===== config.mk =====
export PLATFORM = asap7
export DESIGN_NAME = ifu_fetch
export DESIGN_NICKNAME = d
export VERILOG_FILES = /design/src/rtl/ifu_fetch.sv
export SDC_FILE = /design/constraint.sdc
export NUM_CORES = 1
export LEC_CHECK = 0
export BUFFER_PORTS_ARGS = -buffer_cell BUFx2_ASAP7_75t_R
export CAP_MARGIN = 20
export CORE_MARGIN = 1
export CORE_UTILIZATION = 51
export CORNER = BC
export CTS_CLUSTER_DIAMETER = 25
export DETAILED_ROUTE_END_ITERATION = 8
export GPL_ROUTABILITY_DRIVEN = 0
export PLACE_DENSITY = 0.73
export SLEW_MARGIN = 10
export SYNTH_ARGS = -nofsm -noshare
export SYNTH_HDL_FRONTEND = slang
export SYNTH_SLANG_ARGS = --single-unit

===== constraint.sdc =====
# times in ps, capacitances in fF
create_clock -name clk -period 590 [get_ports clk]
set_input_delay 59 -clock clk [delete_from_list [all_inputs] [get_ports clk]]
set_output_delay 59 -clock clk [all_outputs]
set_load 0.5 [all_outputs]

===== src/rtl/ifu_fetch.sv =====
// Instruction fetch unit: sequential PC generation, imem valid/ready requests and an in-order
// fetch queue feeding the decoder. Define IFU_BYPASS_EN to present a response combinationally
// when the queue is empty.
module ifu_fetch #(
  parameter int unsigned     XLEN     = 32,
  parameter logic [XLEN-1:0] RESET_PC = '0,
  // Must be a power of 2 and at least 2.
  parameter int unsigned     FQ_DEPTH = 2
) (
  input  logic            clk,
  input  logic            rstn,
  input  logic [XLEN-1:0] pc_in,
  input  logic            pc_load,
  output logic            imem_req_vld,
  output logic [XLEN-1:0] imem_req_addr,
  input  logic            imem_req_rdy,
  input  logic            imem_rsp_vld,
  input  logic [31:0]     imem_rsp_data,
  output logic            instr_vld,
  output logic [31:0]     instr,
  output logic [XLEN-1:0] instr_tag,
  input  logic            instr_rdy
);

  localparam int unsigned PW = $clog2(FQ_DEPTH);
  localparam int unsigned CW = $clog2(FQ_DEPTH + 1);
  localparam logic [CW:0] DEPTH_C = (CW + 1)'(FQ_DEPTH);

  typedef enum logic [0:0] {StReset, StFetch} state_e;

  state_e          state_q, state_d;
  logic [XLEN-1:0] fetch_pc_q, fetch_pc_d;
  logic [CW-1:0]   out_q, out_d;
  logic [CW-1:0]   disc_q, disc_d;

  logic [XLEN-1:0] fifo_pc_q   [FQ_DEPTH];
  logic [31:0]     fifo_data_q [FQ_DEPTH];
  logic [PW-1:0]   fifo_rd_q, fifo_rd_d;
  logic [PW-1:0]   fifo_wr_q, fifo_wr_d;
  logic [CW-1:0]   fifo_cnt_q, fifo_cnt_d;

  // PCs of requests still awaiting a response, including ones that will be discarded.
  logic [XLEN-1:0] tag_q [FQ_DEPTH];
  logic [PW-1:0]   tag_rd_q, tag_rd_d;
  logic [PW-1:0]   tag_wr_q, tag_wr_d;

  logic fifo_empty;
  logic credit_ok;
  logic req_fire;
  logic rsp_keep;
  logic byp_sel;
  logic push;
  logic pop;
  logic unused_pc_bits;

  assign unused_pc_bits = ^pc_in[1:0];

  assign fifo_empty = (fifo_cnt_q == '0);
  assign credit_ok  = (({1'b0, out_q} + {1'b0, fifo_cnt_q}) < DEPTH_C);
  assign req_fire   = imem_req_vld & imem_req_rdy;
  // A response survives only when no redirect lands this cycle and nothing is pending discard.
  assign rsp_keep   = imem_rsp_vld & ~pc_load & (disc_q == '0);

`ifdef IFU_BYPASS_EN
  assign byp_sel = fifo_empty & rsp_keep;
`else
  assign byp_sel = 1'b0;
`endif

  // Decoder side
  always_comb begin
    instr_vld = (~fifo_empty & ~pc_load) | byp_sel;
    if (byp_sel) begin
      instr     = imem_rsp_data;
      instr_tag = tag_q[tag_rd_q];
    end else begin
      instr     = fifo_data_q[fifo_rd_q];
      instr_tag = fifo_pc_q[fifo_rd_q];
    end
  end

  assign pop  = instr_vld & instr_rdy & ~fifo_empty;
  assign push = rsp_keep & ~(byp_sel & instr_rdy);

  // FSM: state register
  always_ff @(posedge clk or negedge rstn) begin
    if (!rstn) begin
      state_q <= StReset;
    end else begin
      state_q <= state_d;
    end
  end

  // FSM: next state
  always_comb begin
    state_d = state_q;
    unique case (state_q)
      StReset: state_d = StFetch;
      StFetch: state_d = StFetch;
      default: state_d = StFetch;
    endcase
  end

  // FSM: outputs
  always_comb begin
    imem_req_vld = 1'b0;
    unique case (state_q)
      StReset: imem_req_vld = 1'b0;
      StFetch: imem_req_vld = ~pc_load & credit_ok;
      default: imem_req_vld = 1'b0;
    endcase
    imem_req_addr = fetch_pc_q;
  end

  // Datapath next state
  always_comb begin
    fetch_pc_d = fetch_pc_q;
    out_d      = out_q + CW'(req_fire) - CW'(imem_rsp_vld);
    disc_d     = disc_q;
    if (pc_load) begin
      fetch_pc_d = {pc_in[XLEN-1:2], 2'b00};
      disc_d     = out_d;
    end else begin
      if (req_fire) begin
        fetch_pc_d = fetch_pc_q + XLEN'(4);
      end
      if (imem_rsp_vld && (disc_q != '0)) begin
        disc_d = disc_q - CW'(1);
      end
    end

    tag_wr_d = req_fire ? tag_wr_q + PW'(1) : tag_wr_q;
    tag_rd_d = imem_rsp_vld ? tag_rd_q + PW'(1) : tag_rd_q;

    fifo_rd_d  = fifo_rd_q;
    fifo_wr_d  = fifo_wr_q;
    fifo_cnt_d = fifo_cnt_q;
    if (pc_load) begin
      fifo_rd_d  = '0;
      fifo_wr_d  = '0;
      fifo_cnt_d = '0;
    end else begin
      if (push) begin
        fifo_wr_d = fifo_wr_q + PW'(1);
      end
      if (pop) begin
        fifo_rd_d = fifo_rd_q + PW'(1);
      end
      fifo_cnt_d = fifo_cnt_q + CW'(push) - CW'(pop);
    end
  end

  always_ff @(posedge clk or negedge rstn) begin
    if (!rstn) begin
      fetch_pc_q <= RESET_PC;
      out_q      <= '0;
      disc_q     <= '0;
      fifo_rd_q  <= '0;
      fifo_wr_q  <= '0;
      fifo_cnt_q <= '0;
      tag_rd_q   <= '0;
      tag_wr_q   <= '0;
      for (int unsigned i = 0; i < FQ_DEPTH; i++) begin
        fifo_pc_q[i]   <= '0;
        fifo_data_q[i] <= '0;
        tag_q[i]       <= '0;
      end
    end else begin
      fetch_pc_q <= fetch_pc_d;
      out_q      <= out_d;
      disc_q     <= disc_d;
      fifo_rd_q  <= fifo_rd_d;
      fifo_wr_q  <= fifo_wr_d;
      fifo_cnt_q <= fifo_cnt_d;
      tag_rd_q   <= tag_rd_d;
      tag_wr_q   <= tag_wr_d;
      if (push) begin
        fifo_pc_q[fifo_wr_q]   <= tag_q[tag_rd_q];
        fifo_data_q[fifo_wr_q] <= imem_rsp_data;
      end
      if (req_fire) begin
        tag_q[tag_wr_q] <= fetch_pc_q;
      end
    end
  end

endmodule


======== Word level (Yosys, flattened, before mapping) ========
Index checks and enable logic that the tools add are counted.
word-level totals
  bits of input ports ..................... 70
  flip-flop bits (word level) ............. 235
  word-level logic and storage cells ...... 83
  output and inout port bits .............. 98
operators by class
  $lt $le $gt $ge ......................... 7
  reductions and logical operators ........ 10
  add/subtract/negate cells ............... 11
  bitwise operators ....................... 14
  mux-type cells .......................... 26
operators by type and width
  cell                   number
  $mux 32                13
  $bwmux 64              3
  $demux 32 s1           2
  $add 32x3->32 const B  1
  $reduce_bool 2->1      5
  $ge 2x2->1 const B     4
  $not 1->2              4
  $and 1x1->1            7
  $mux 2                 3
  $add 1x1->1 const B    4
  $add 2x1->2            2
  $logic_not 2->1        2
  $lt 2x1->1 const B     2
  $mux 1                 4
  $sub 2x1->2            2
  $add 2x2->3            1
  $logic_and 1x1->1      3
  $lt 3x2->1 const B     1
  $not 1->1              3
  $pmux 1 s2             1
  $sub 2x1->2 const B    1

======== Logic depth before layout (Yosys ltp) ========
Gate-level depths: netlist of run 1.
  word-level depth ........................ 8
  gate-level depth with buffers ........... 8
  gate-level depth less buffers ........... 5

======== Least setup slack after synthesis of run 1 ========
Ideal clock, no wire load.
  path kind ............................... input to register
  start ................................... input pc_load
  end ..................................... register fifo_data_q[44] (netlist bit)
  path buffers ............................ 4
  library setup time ...................... 14.8 ps
  setup slack ............................. 358.4 ps
  data required time ...................... 575.2 ps
  cell stages on the path ................. 7
  arrival ................................. 216.8 ps
  path through ............................ BUFx2 INVx1 AND5x1 BUFx2 BUFx2 BUFx2 AO21x1
between the ends
  longest elaborated chain between the ends .. 3
RTL lines
  item                             line  source
  from (decl)                      13    input logic pc_load,
  $not 1->1                        62    assign rsp_keep = imem_rsp_vld & ~pc_load & (disc_q == '0);
  $and 1x1->1 (2 in a row)         62
  to (signal, indexed assignment)  179   fifo_data_q[fifo_wr_q] <= imem_rsp_data;
  to (decl)                        37    logic [31:0] fifo_data_q [FQ_DEPTH];
No other way between the ends.
A chain may end at the register's enable or synchronous reset.

======== Worst setup path in the final report of run 1 ========
  start ................................... register fifo_rd_q
  end ..................................... output instr_tag[11]
between the ends
  longest elaborated chain between the ends .. 4
RTL lines
  item                                        line  source
  from (decl)                                 38    logic [PW-1:0] fifo_rd_q, fifo_rd_d;
  from (signal assigned)                      172   fifo_rd_q <= fifo_rd_d;
  $not 1->2 (implied by the code)             78    instr_tag = fifo_pc_q[fifo_rd_q];
  $mux 32 (implied by the code) (3 in a row)  78
  to (decl)                                   21    output logic [XLEN-1:0] instr_tag,
No other way between the ends. The select of a mux whose other input is x is not followed.

==> results of run 1 <==
-- kinds of logic (layout without fill, tap and decap cells) --
group	Yosys count	in the layout
compound gates	361	361
other cells	2	230
simple gates	362	362
buf+inv	218	393
xor+xnor	9	9
flops	225	225
-- through the flow --
| stage | area (um2) | setup slack, ps |
|---|---|---|
| floorplan | 176.8 | 358.4 |
| global placement | 187.6 | 249.9 |
| detailed placement | 188.1 | 248.7 |
| CTS | 197.1 | 218.2 |
| global route | 197.7 | 204.1 |
| finish | 197.7 | 219.9 |
-- how the worst max path moves through the flow --
stage	from	endpoint	slack (ps)
2_1_floorplan	pc_load	fifo_data_q[44]$_DFFE_PN0P_	358
3_3_place_gp	pc_load	fifo_data_q[6]$_DFFE_PN0P_	250
3_5_place_dp	pc_load	fifo_data_q[6]$_DFFE_PN0P_	249
4_1_cts	fifo_rd_q$_DFFE_PN0P_	instr_tag[15]	218
5_1_grt	fifo_rd_q$_DFFE_PN0P_	instr_tag[13]	204
6_report	fifo_rd_q$_DFFE_PN0P_	instr_tag[11]	220
-- sequential cells by signal, summed over array words and instances, names as in the netlist, 2 cells and up --
name and count:
fifo_data_q 64, fifo_pc_q 60, tag_q 60, imem_req_addr 30, disc_q 2, fifo_cnt_q 2
out_q 2
-- power groups by stage --
stage               Clock, W  Combinational [W]  Sequential [W]
floorplan                  0           0.000857         0.00114
global placement           0            0.00102         0.00118
detailed placement         0            0.00105         0.00117
CTS                 0.000486            0.00106         0.00116
global route        0.000503            0.00112         0.00117
finish              0.000481            0.00106         0.00116
-- cell type report --
cell class	count	area [um2]
Tap cell	132	3.849
Fill cell	1738	123.7
Inverter	132	5.788
Clock buffer	46	6.765
Tie cell	230	10.06
Timing Repair Buffer	215	16.45
Sequential cell	225	85.29
Multi-Input combinational cell	732	69.50
-- placed cells by master (no fill, tap or decap), types with 18 or more instances in the layout --
| cell | netlist | final |
|---|---|---|
| OR3x1 | 38 | 38 |
| BUFx2 | 84 | 210 |
| BUFx8 | 0 | 31 |
| INVx1 | 131 | 131 |
| TIEHIx1 | 1 | 226 |
| AO21x1 | 165 | 165 |
| NAND2x1 | 131 | 130 |
| DFFASRHQNx1 | 225 | 225 |
| OR4x1 | 18 | 18 |
| OA21x2 | 160 | 160 |
| NOR2x1 | 137 | 136 |
-- routing by layer --
layer / track usage / routed length, um
M5: 0.01565 / 74
M4: 0.02376 / 377
M6: 0 / 0
M7: 0 / 0
M3: 0.1773 / 1460
M2: 0.2517 / 1288
==> impl_metrics.yaml, run 1 <==
global_routing:
  grt.total_usage: 0.09481
  grt_pass1_wl_um: 5176
  grt_max_degree: 110
  grt-ovfl-total: 0
  first_global_vias: 10310
die:
  ios: 168
  fp.dieArea_um2: 403.4
  start_util: 0.5190
  dieHeight_um: 20.08
  rows: 66
  core_area_um2: 321.4
  die_w_um: 20.08
timing:
  max_freq_ghz: 2.702
  rsz0062_at_grt: "no"
  finalSetupTns_ps: 0
  report.final.slew_viol_count: 0
  finalSetupViolations: 0
  max_slew_margin: 0.2608
  hold_viol_final: 0
  worst_pin_slew_ps: 236.5
  post-route-period-util: 0.6273
  min_period_ps: 370.1
  fin_skew_ps: 5.943
  hold_slack_ps: 5.306
layout:
  nNetsFinal: 1632
  drive_above_1_share: 0.2918
  instances_no_fill: 1712
  utilization: 0.6151
  area_growth_pct: 18.53
  diodes: 0
power:
  irDropWorstVdd_uv: 3742
  swShare: 0.3126
  p_int_w: 0.001854
  power_density_mw_per_mm2: 13640
  p_leak_nw: 92.39
  p_switching_w: 0.0008430
  pwr-share-seq: 0.429
  power_w: 0.002697
  pwr-share-clk: 0.178
  combPwrFrac: 0.393
yosys:
  syn_area_per_cell_um2: 0.1417
  syn_inst: 1177
  synth_fa_ha_area_frac: 0
  synth_cell_types: 33
  synthXorXnorAreaFrac: 0.008654
  async_reset_ff_frac: 1.000
  synth_flop_cell: "DFFASRHQNx1"
  synthSimpleGateAreaFrac: 0.1939
  synth-seq-cells: 225
  synth_comb_area_leader: "compound AO/OA/AOI/OAI gates"
  synthTopCellsByArea: "DFFASRHQNx1 (51%), OA21x2 (9.8%), AO21x1 (8.7%)"
  yosys.area.top_type: "DFFASRHQNx1"
  synth_area_um2: 166.8
  synthMostInstantiatedCell: "DFFASRHQNx1"
  synth-compound-area-share: 0.2124
  ys_seq_area_frac: 0.5114
  netlist_top_cells_count: "DFFASRHQNx1 (225), AO21x1 (165), OA21x2 (160)"
  synth.yosys.warnings: 1
  netlist.area_leader.share: 0.5114
clock_tree:
  ctsHtreeMaxLevel: 1
  hold_buffers: 31
  path_clk_slew_ps: 12
  clock_latency_ps: 73
  cts_setup_buffers: 0
  numCtsBuffers: 26
  cts-root-buf: "BUFx4"
  cts_tree: "done"
  cts-resized-gates: 0
  clock-sinks: 225
  cts_buffer_depth: 3
critical_path:
  reg2reg_depth: 6
  path_class: "reg -> out"
  worstPathArrival_ps: 311
  critPathBufInv: 2
  slowest_stage: "DFFASRHQNx1"
  cp.required_ps: 531
  cpPeakStageDelay_ps: 113
  crit_chain: "BUFx3, NAND2x1, OA21x2, BUFx2"
  regToRegEndpoint: "fifo_data_q[6]$_DFFE_PN0P_"
  cpLargestDelayFamily: "flip-flops"
  path_max_fanout: 31
  end_kind: "primary output"
  r2r_setup_slack_ps: 277
  worst_r2r_startpoint: "disc_q[0]$_DFFE_PN0P_"
  cp.depth: 4
  cp-start-kind: "flip-flop"
place:
  dp_hpwl_um: 2129
  placedCellCount: 1627
  port_buffers: 161
status:
  status: "completed"
routing:
  ant_nets: 0
  dr.pass1.iters: 6
  via_per_inst: 6.746
  drc: 0
  wire_per_inst_um: 1.869
  vias: 11550
  drt_iter0_markers: 321
  drt-total-wl_um: 3200
worst_hold_path:
  hp-start: "pc_in[28]"
  whs_path_depth: 2
  hold_end: "imem_req_addr[28]$_DFFE_PN0P_"
  hold_path_class: "in -> reg"
job:
  max_cap_viol_count: 0
Note: power is estimated with default switching activity, not from simulation.
==> run 2, diff against run 1 <==
PLACE_DENSITY = 0.76   (was 0.73)
clock period = 320 ps   (was 590 ps; I/O delays follow)
==> impl_metrics.yaml, run 2 (synthesis gave the netlist of run 1 again) <==
worst_hold_path:
  whs_path_depth: 4
  hold_path_class: "in -> reg"
layout:
  top_register: "fifo_data_q"
  diodes: 0
  area_growth_pct: 26.15
  fin_area_um2: 210.4
  largestRegisters: "fifo_data_q (64), fifo_pc_q (60), tag_q (60)"
  nNetsFinal: 1810
  layout_common_cells: "BUFx2 (370), TIEHIx1 (226), DFFASRHQNx1 (225)"
  drive_above_1_share: 0.3609
  largest_reg_flops: 64
  final_common_cell: "BUFx2"
critical_path:
  regToRegEndpoint: "imem_req_addr[31]$_DFFE_PN0P_"
  reg2reg_depth: 6
  worst_r2r_startpoint: "imem_req_addr[2]$_DFFE_PN0P_"
  setup.worst_path.end: "instr[2]"
  crit_start: "fifo_rd_q$_DFFE_PN0P_"
  path_class: "reg -> out"
  r2r_setup_slack_ps: 47
  path_max_fanout: 34
  cp.required_ps: 288
  worstPathArrival_ps: 253
  cp-start-kind: "flip-flop"
  end_kind: "primary output"
place:
  dpl_worst_slack_ps: 63.83
  dp_hpwl_um: 2194
  port_buffers: 161
  postPlaceCellArea_um2: 188.8
timing:
  finalSetupViolations: 0
  max_freq_ghz: 3.505
  min_period_ps: 285.3
  hold_viol_final: 0
  max_slew_margin: 0.5036
  fin_ws_ps: 34.69
  rsz0062_at_grt: "no"
  report.final.slew_viol_count: 0
  worst_pin_slew_ps: 158.8
  finalSetupTns_ps: 0
  hold_slack_ps: 3.561
  fin_skew_ps: 5.087
  post-route-period-util: 0.8916
global_routing:
  grt_pass1_wl_um: 5552
  first_global_vias: 11460
  use_m3: 0.1970
  grt-ovfl-total: 0
  grt_max_degree: 66
  use_m2: 0.2567
  grt.total_usage: 0.1012
  top_usage_layer: "M2"
  grt_use_m4: 0.02857
routing:
  wl_m3_um: 1586
  via_per_inst: 6.570
  drt-total-wl_um: 3364
  dr_wl_m4_um: 454
  ant_nets: 0
  dr.pass1.iters: 4
  vias: 12370
  drt_iter0_markers: 302
  wire_per_inst_um: 1.787
  routedLengthm2_um: 1256
  drc: 0
clock_tree:
  cts-resized-gates: 0
  numCtsBuffers: 27
  cts_setup_buffers: 0
  cts_buffer_depth: 3
  path_clk_slew_ps: 11
  cts-root-buf: "BUFx4"
  hold_buffers: 207
  clock_latency_ps: 72
  ctsHtreeMaxLevel: 1
  clock-sinks: 225
  cts_tree: "done"
status:
  status: "completed"
power:
  irDropWorstVdd_uv: 5422
  power_w: 0.005087
  p_leak_nw: 100.6
  power_density_mw_per_mm2: 24180
die:
  dieHeight_um: 20.08
  ios: 168
  core_area_um2: 321.4
  fp.dieArea_um2: 403.4
  rows: 66
  start_util: 0.5190
  die_w_um: 20.08
job:
  max_cap_viol_count: 0
-- run 2: stage by stage --
stage / cells / util
floorplan: 1405 / -
global placement: 1636 / 0.5875
detailed placement: 1636 / 0.5875
CTS: 1883 / 0.6546
global route: 1883 / 0.6546
finish: 1883 / 0.6546
-- run 2: final cells by class --
| type | count | area, um2 |
|---|---|---|
| Tie cell | 230 | 10.06 |
| Clock buffer | 39 | 6.415 |
| Fill cell | 1621 | 111.0 |
| Timing Repair Buffer | 392 | 29.42 |
| Inverter | 132 | 5.788 |
| Multi-Input combinational cell | 732 | 69.50 |
| Sequential cell | 225 | 85.29 |
| Clock inverter | 1 | 0.07290 |
| Tap cell | 132 | 3.849 |
-- run 2: where the power goes --
group | switching, W | internal, W | leakage [nW] | total (W)
registers | 0.000386 | 0.00176 | 27.1 | 0.00215
clock network | 0.000362 | 0.000513 | 5.58 | 0.000876
logic | 0.000846 | 0.00122 | 67.8 | 0.00206
-- run 2: worst min-delay path by stage --
stage,start,endpoint,slack (ps)
2_1_floorplan,rstn,disc_q[0]$_DFFE_PN0P_,15
3_3_place_gp,pc_in[14],imem_req_addr[14]$_DFFE_PN0P_,47
3_5_place_dp,pc_in[14],imem_req_addr[14]$_DFFE_PN0P_,47
4_1_cts,pc_load,disc_q[1]$_DFFE_PN0P_,1
5_1_grt,pc_in[22],imem_req_addr[22]$_DFFE_PN0P_,0.5
6_report,pc_load,disc_q[1]$_DFFE_PN0P_,4
-- run 2: routing by layer --
metal,share of wire,vias to the layer above
M1,-,4732
M2,0.37,6681
M3,0.47,879
M4,0.13,80
M5,0.020,0
M6,0,0
M7,0,-
-- run 2: critical path, stage by stage, from the launching register on --
cell and delay [ps]:
DFFASRHQNx1 70, BUFx3 48, NAND2x1 22, OA21x2 18, BUFx2 13
==> run 3, diff against run 2 <==
CORE_ASPECT_RATIO = 1.2   (was not set)
CORE_MARGIN = not set   (was 1)
==> impl_metrics.yaml, run 3 (synthesis gave the netlist of run 1 again) <==
clock_tree:
  cts_setup_buffers: 0
  clock_latency_ps: 72
  cts-root-buf: "BUFx4"
  cts_buffer_depth: 3
  cts_tree: "done"
  clock-sinks: 225
  cts-resized-gates: 0
  ctsHtreeMaxLevel: 1
  numCtsBuffers: 25
  path_clk_slew_ps: 14
layout:
  diodes: 0
  layout_common_cells: "BUFx2 (376), TIEHIx1 (226), DFFASRHQNx1 (225)"
  area_growth_pct: 27.00
  fillCellCount: 1626
  largestRegisters: "fifo_data_q (64), fifo_pc_q (60), tag_q (60)"
  final_common_cell: "BUFx2"
  instances_no_fill: 1904
  largest_reg_flops: 64
  nNetsFinal: 1810
  top_register: "fifo_data_q"
  drive_above_1_share: 0.3635
die:
  rows: 73
  die_w_um: 18.51
  start_util: 0.5138
  fp.dieArea_um2: 403.7
  dieHeight_um: 21.81
  core_area_um2: 324.6
  ios: 168
critical_path:
  worstPathArrival_ps: 271
  r2r_setup_slack_ps: 56
  worst_r2r_startpoint: "imem_req_addr[7]$_DFFE_PN0P_"
  cp.required_ps: 288
  end_kind: "primary output"
  path_class: "reg -> out"
  reg2reg_depth: 6
  regToRegEndpoint: "imem_req_addr[31]$_DFFE_PN0P_"
  cp-start-kind: "flip-flop"
  path_max_fanout: 84
routing:
  via_per_inst: 6.452
  drt_iter0_markers: 187
  drt-total-wl_um: 3415
  drc: 0
  wire_per_inst_um: 1.794
  ant_nets: 0
  routedLengthm2_um: 1215
  dr.pass1.iters: 4
  wl_m3_um: 1717
  dr_wl_m4_um: 403
  vias: 12290
power:
  p_leak_nw: 101.7
  irDropWorstVdd_uv: 11490
  power_density_mw_per_mm2: 24180
worst_hold_path:
  hp-start: "pc_in[16]"
  whs_path_depth: 5
  hold_path_class: "in -> reg"
  hold_end: "imem_req_addr[16]$_DFFE_PN0P_"
global_routing:
  grt_max_degree: 85
  grt-ovfl-total: 0
  grt_pass1_wl_um: 5568
  first_global_vias: 11580
  grt.total_usage: 0.1017
place:
  port_buffers: 161
  dp_hpwl_um: 2214
  dpl_worst_slack_ps: 77.10
  placedCellCount: 1650
job:
  max_cap_viol_count: 0
timing:
  finalSetupViolations: 0
  max_freq_ghz: 3.298
  report.final.slew_viol_count: 0
  max_slew_margin: 0.4753
  hold_slack_ps: 5.835
  worst_pin_slew_ps: 167.9
  min_period_ps: 303.2
  rsz0062_at_grt: "no"
  hold_viol_final: 0
  fin_ws_ps: 16.82
  fin_skew_ps: 4.977
  post-route-period-util: 0.9474
  finalSetupTns_ps: 0
status:
  status: "completed"
## run 3: cell types whose count changed in the layout (fill, tap and decap cells not counted)
| cell | previous run | this run |
|---|---|---|
| BUFx2 | 370 | 376 |
| BUFx12 | 2 | 4 |
| BUFx8 | 31 | 30 |
| BUFx24 | 0 | 1 |
| BUFx6f | 8 | 7 |
## run 3: routing by layer
metal  part of all wire  track usage  vias to the layer above
M7                    0            0                        -
M6                    0            0                        0
M5                0.023      0.01958                        0
M4                 0.12      0.02628                       90
M3                 0.50       0.2145                      771
M2                 0.36       0.2369                     6685
M1                    -            -                     4739
## run 3: worst max-delay path: stages (launching register included)
cell         delay, ps
DFFASRHQNx1         58
BUFx6f              34
NAND2x1             33
OA21x2              20
BUFx2               13
## run 3: worst max-delay path by stage
stage	startpoint	endpoint	slack, ps	depth (start not counted)
2_1_floorplan	imem_req_addr[2]$_DFFE_PN0P_	imem_req_addr[22]$_DFFE_PN0P_	95	7
3_3_place_gp	imem_req_addr[7]$_DFFE_PN0P_	imem_req_addr[31]$_DFFE_PN0P_	79	5
3_5_place_dp	imem_req_addr[7]$_DFFE_PN0P_	imem_req_addr[31]$_DFFE_PN0P_	77	5
4_1_cts	fifo_rd_q$_DFFE_PN0P_	instr[25]	34	4
5_1_grt	fifo_rd_q$_DFFE_PN0P_	instr[9]	12	4
6_report	fifo_rd_q$_DFFE_PN0P_	instr[9]	17	4
## run 3: what timing repair did
item	4_1_cts	5_1_grt
hold endpoints to repair	150	1
hold buffers	208	1
setup endpoints to repair	0	0
## run 3: metrics by stage
stage	utilization	instance area (um2)	total power, W
5_1_grt	0.6525	211.8	0.005306
6_report	0.6525	211.8	0.005123
4_1_cts	0.6523	211.8	0.005131
3_3_place_gp	0.5838	189.5	0.004046
2_1_floorplan	-	176.8	0.003688
3_5_place_dp	0.5838	189.5	0.004075
## run 3: area by class of cell
cell class | instances | area [um2] | area share
flip-flops and latches | 225 | 85.29 | 0.4026
clock buffers | 44 | 6.998 | 0.03304
clock inverters | 1 | 0.07290 | 0.0003441
repair buffers | 394 | 29.86 | 0.1410
tie cells | 230 | 10.06 | 0.04749
well taps | 146 | 4.257 | 0.02010
multi-input cells | 732 | 69.50 | 0.3281
inverters | 132 | 5.788 | 0.02732
## run 3: report_power, final
| part | total (W) | internal [W] | switching [W] |
|---|---|---|---|
| Combinational | 0.00206 | 0.00121 | 0.000847 |
| Sequential | 0.00214 | 0.00176 | 0.000376 |
| Clock | 0.000925 | 0.000556 | 0.000369 |
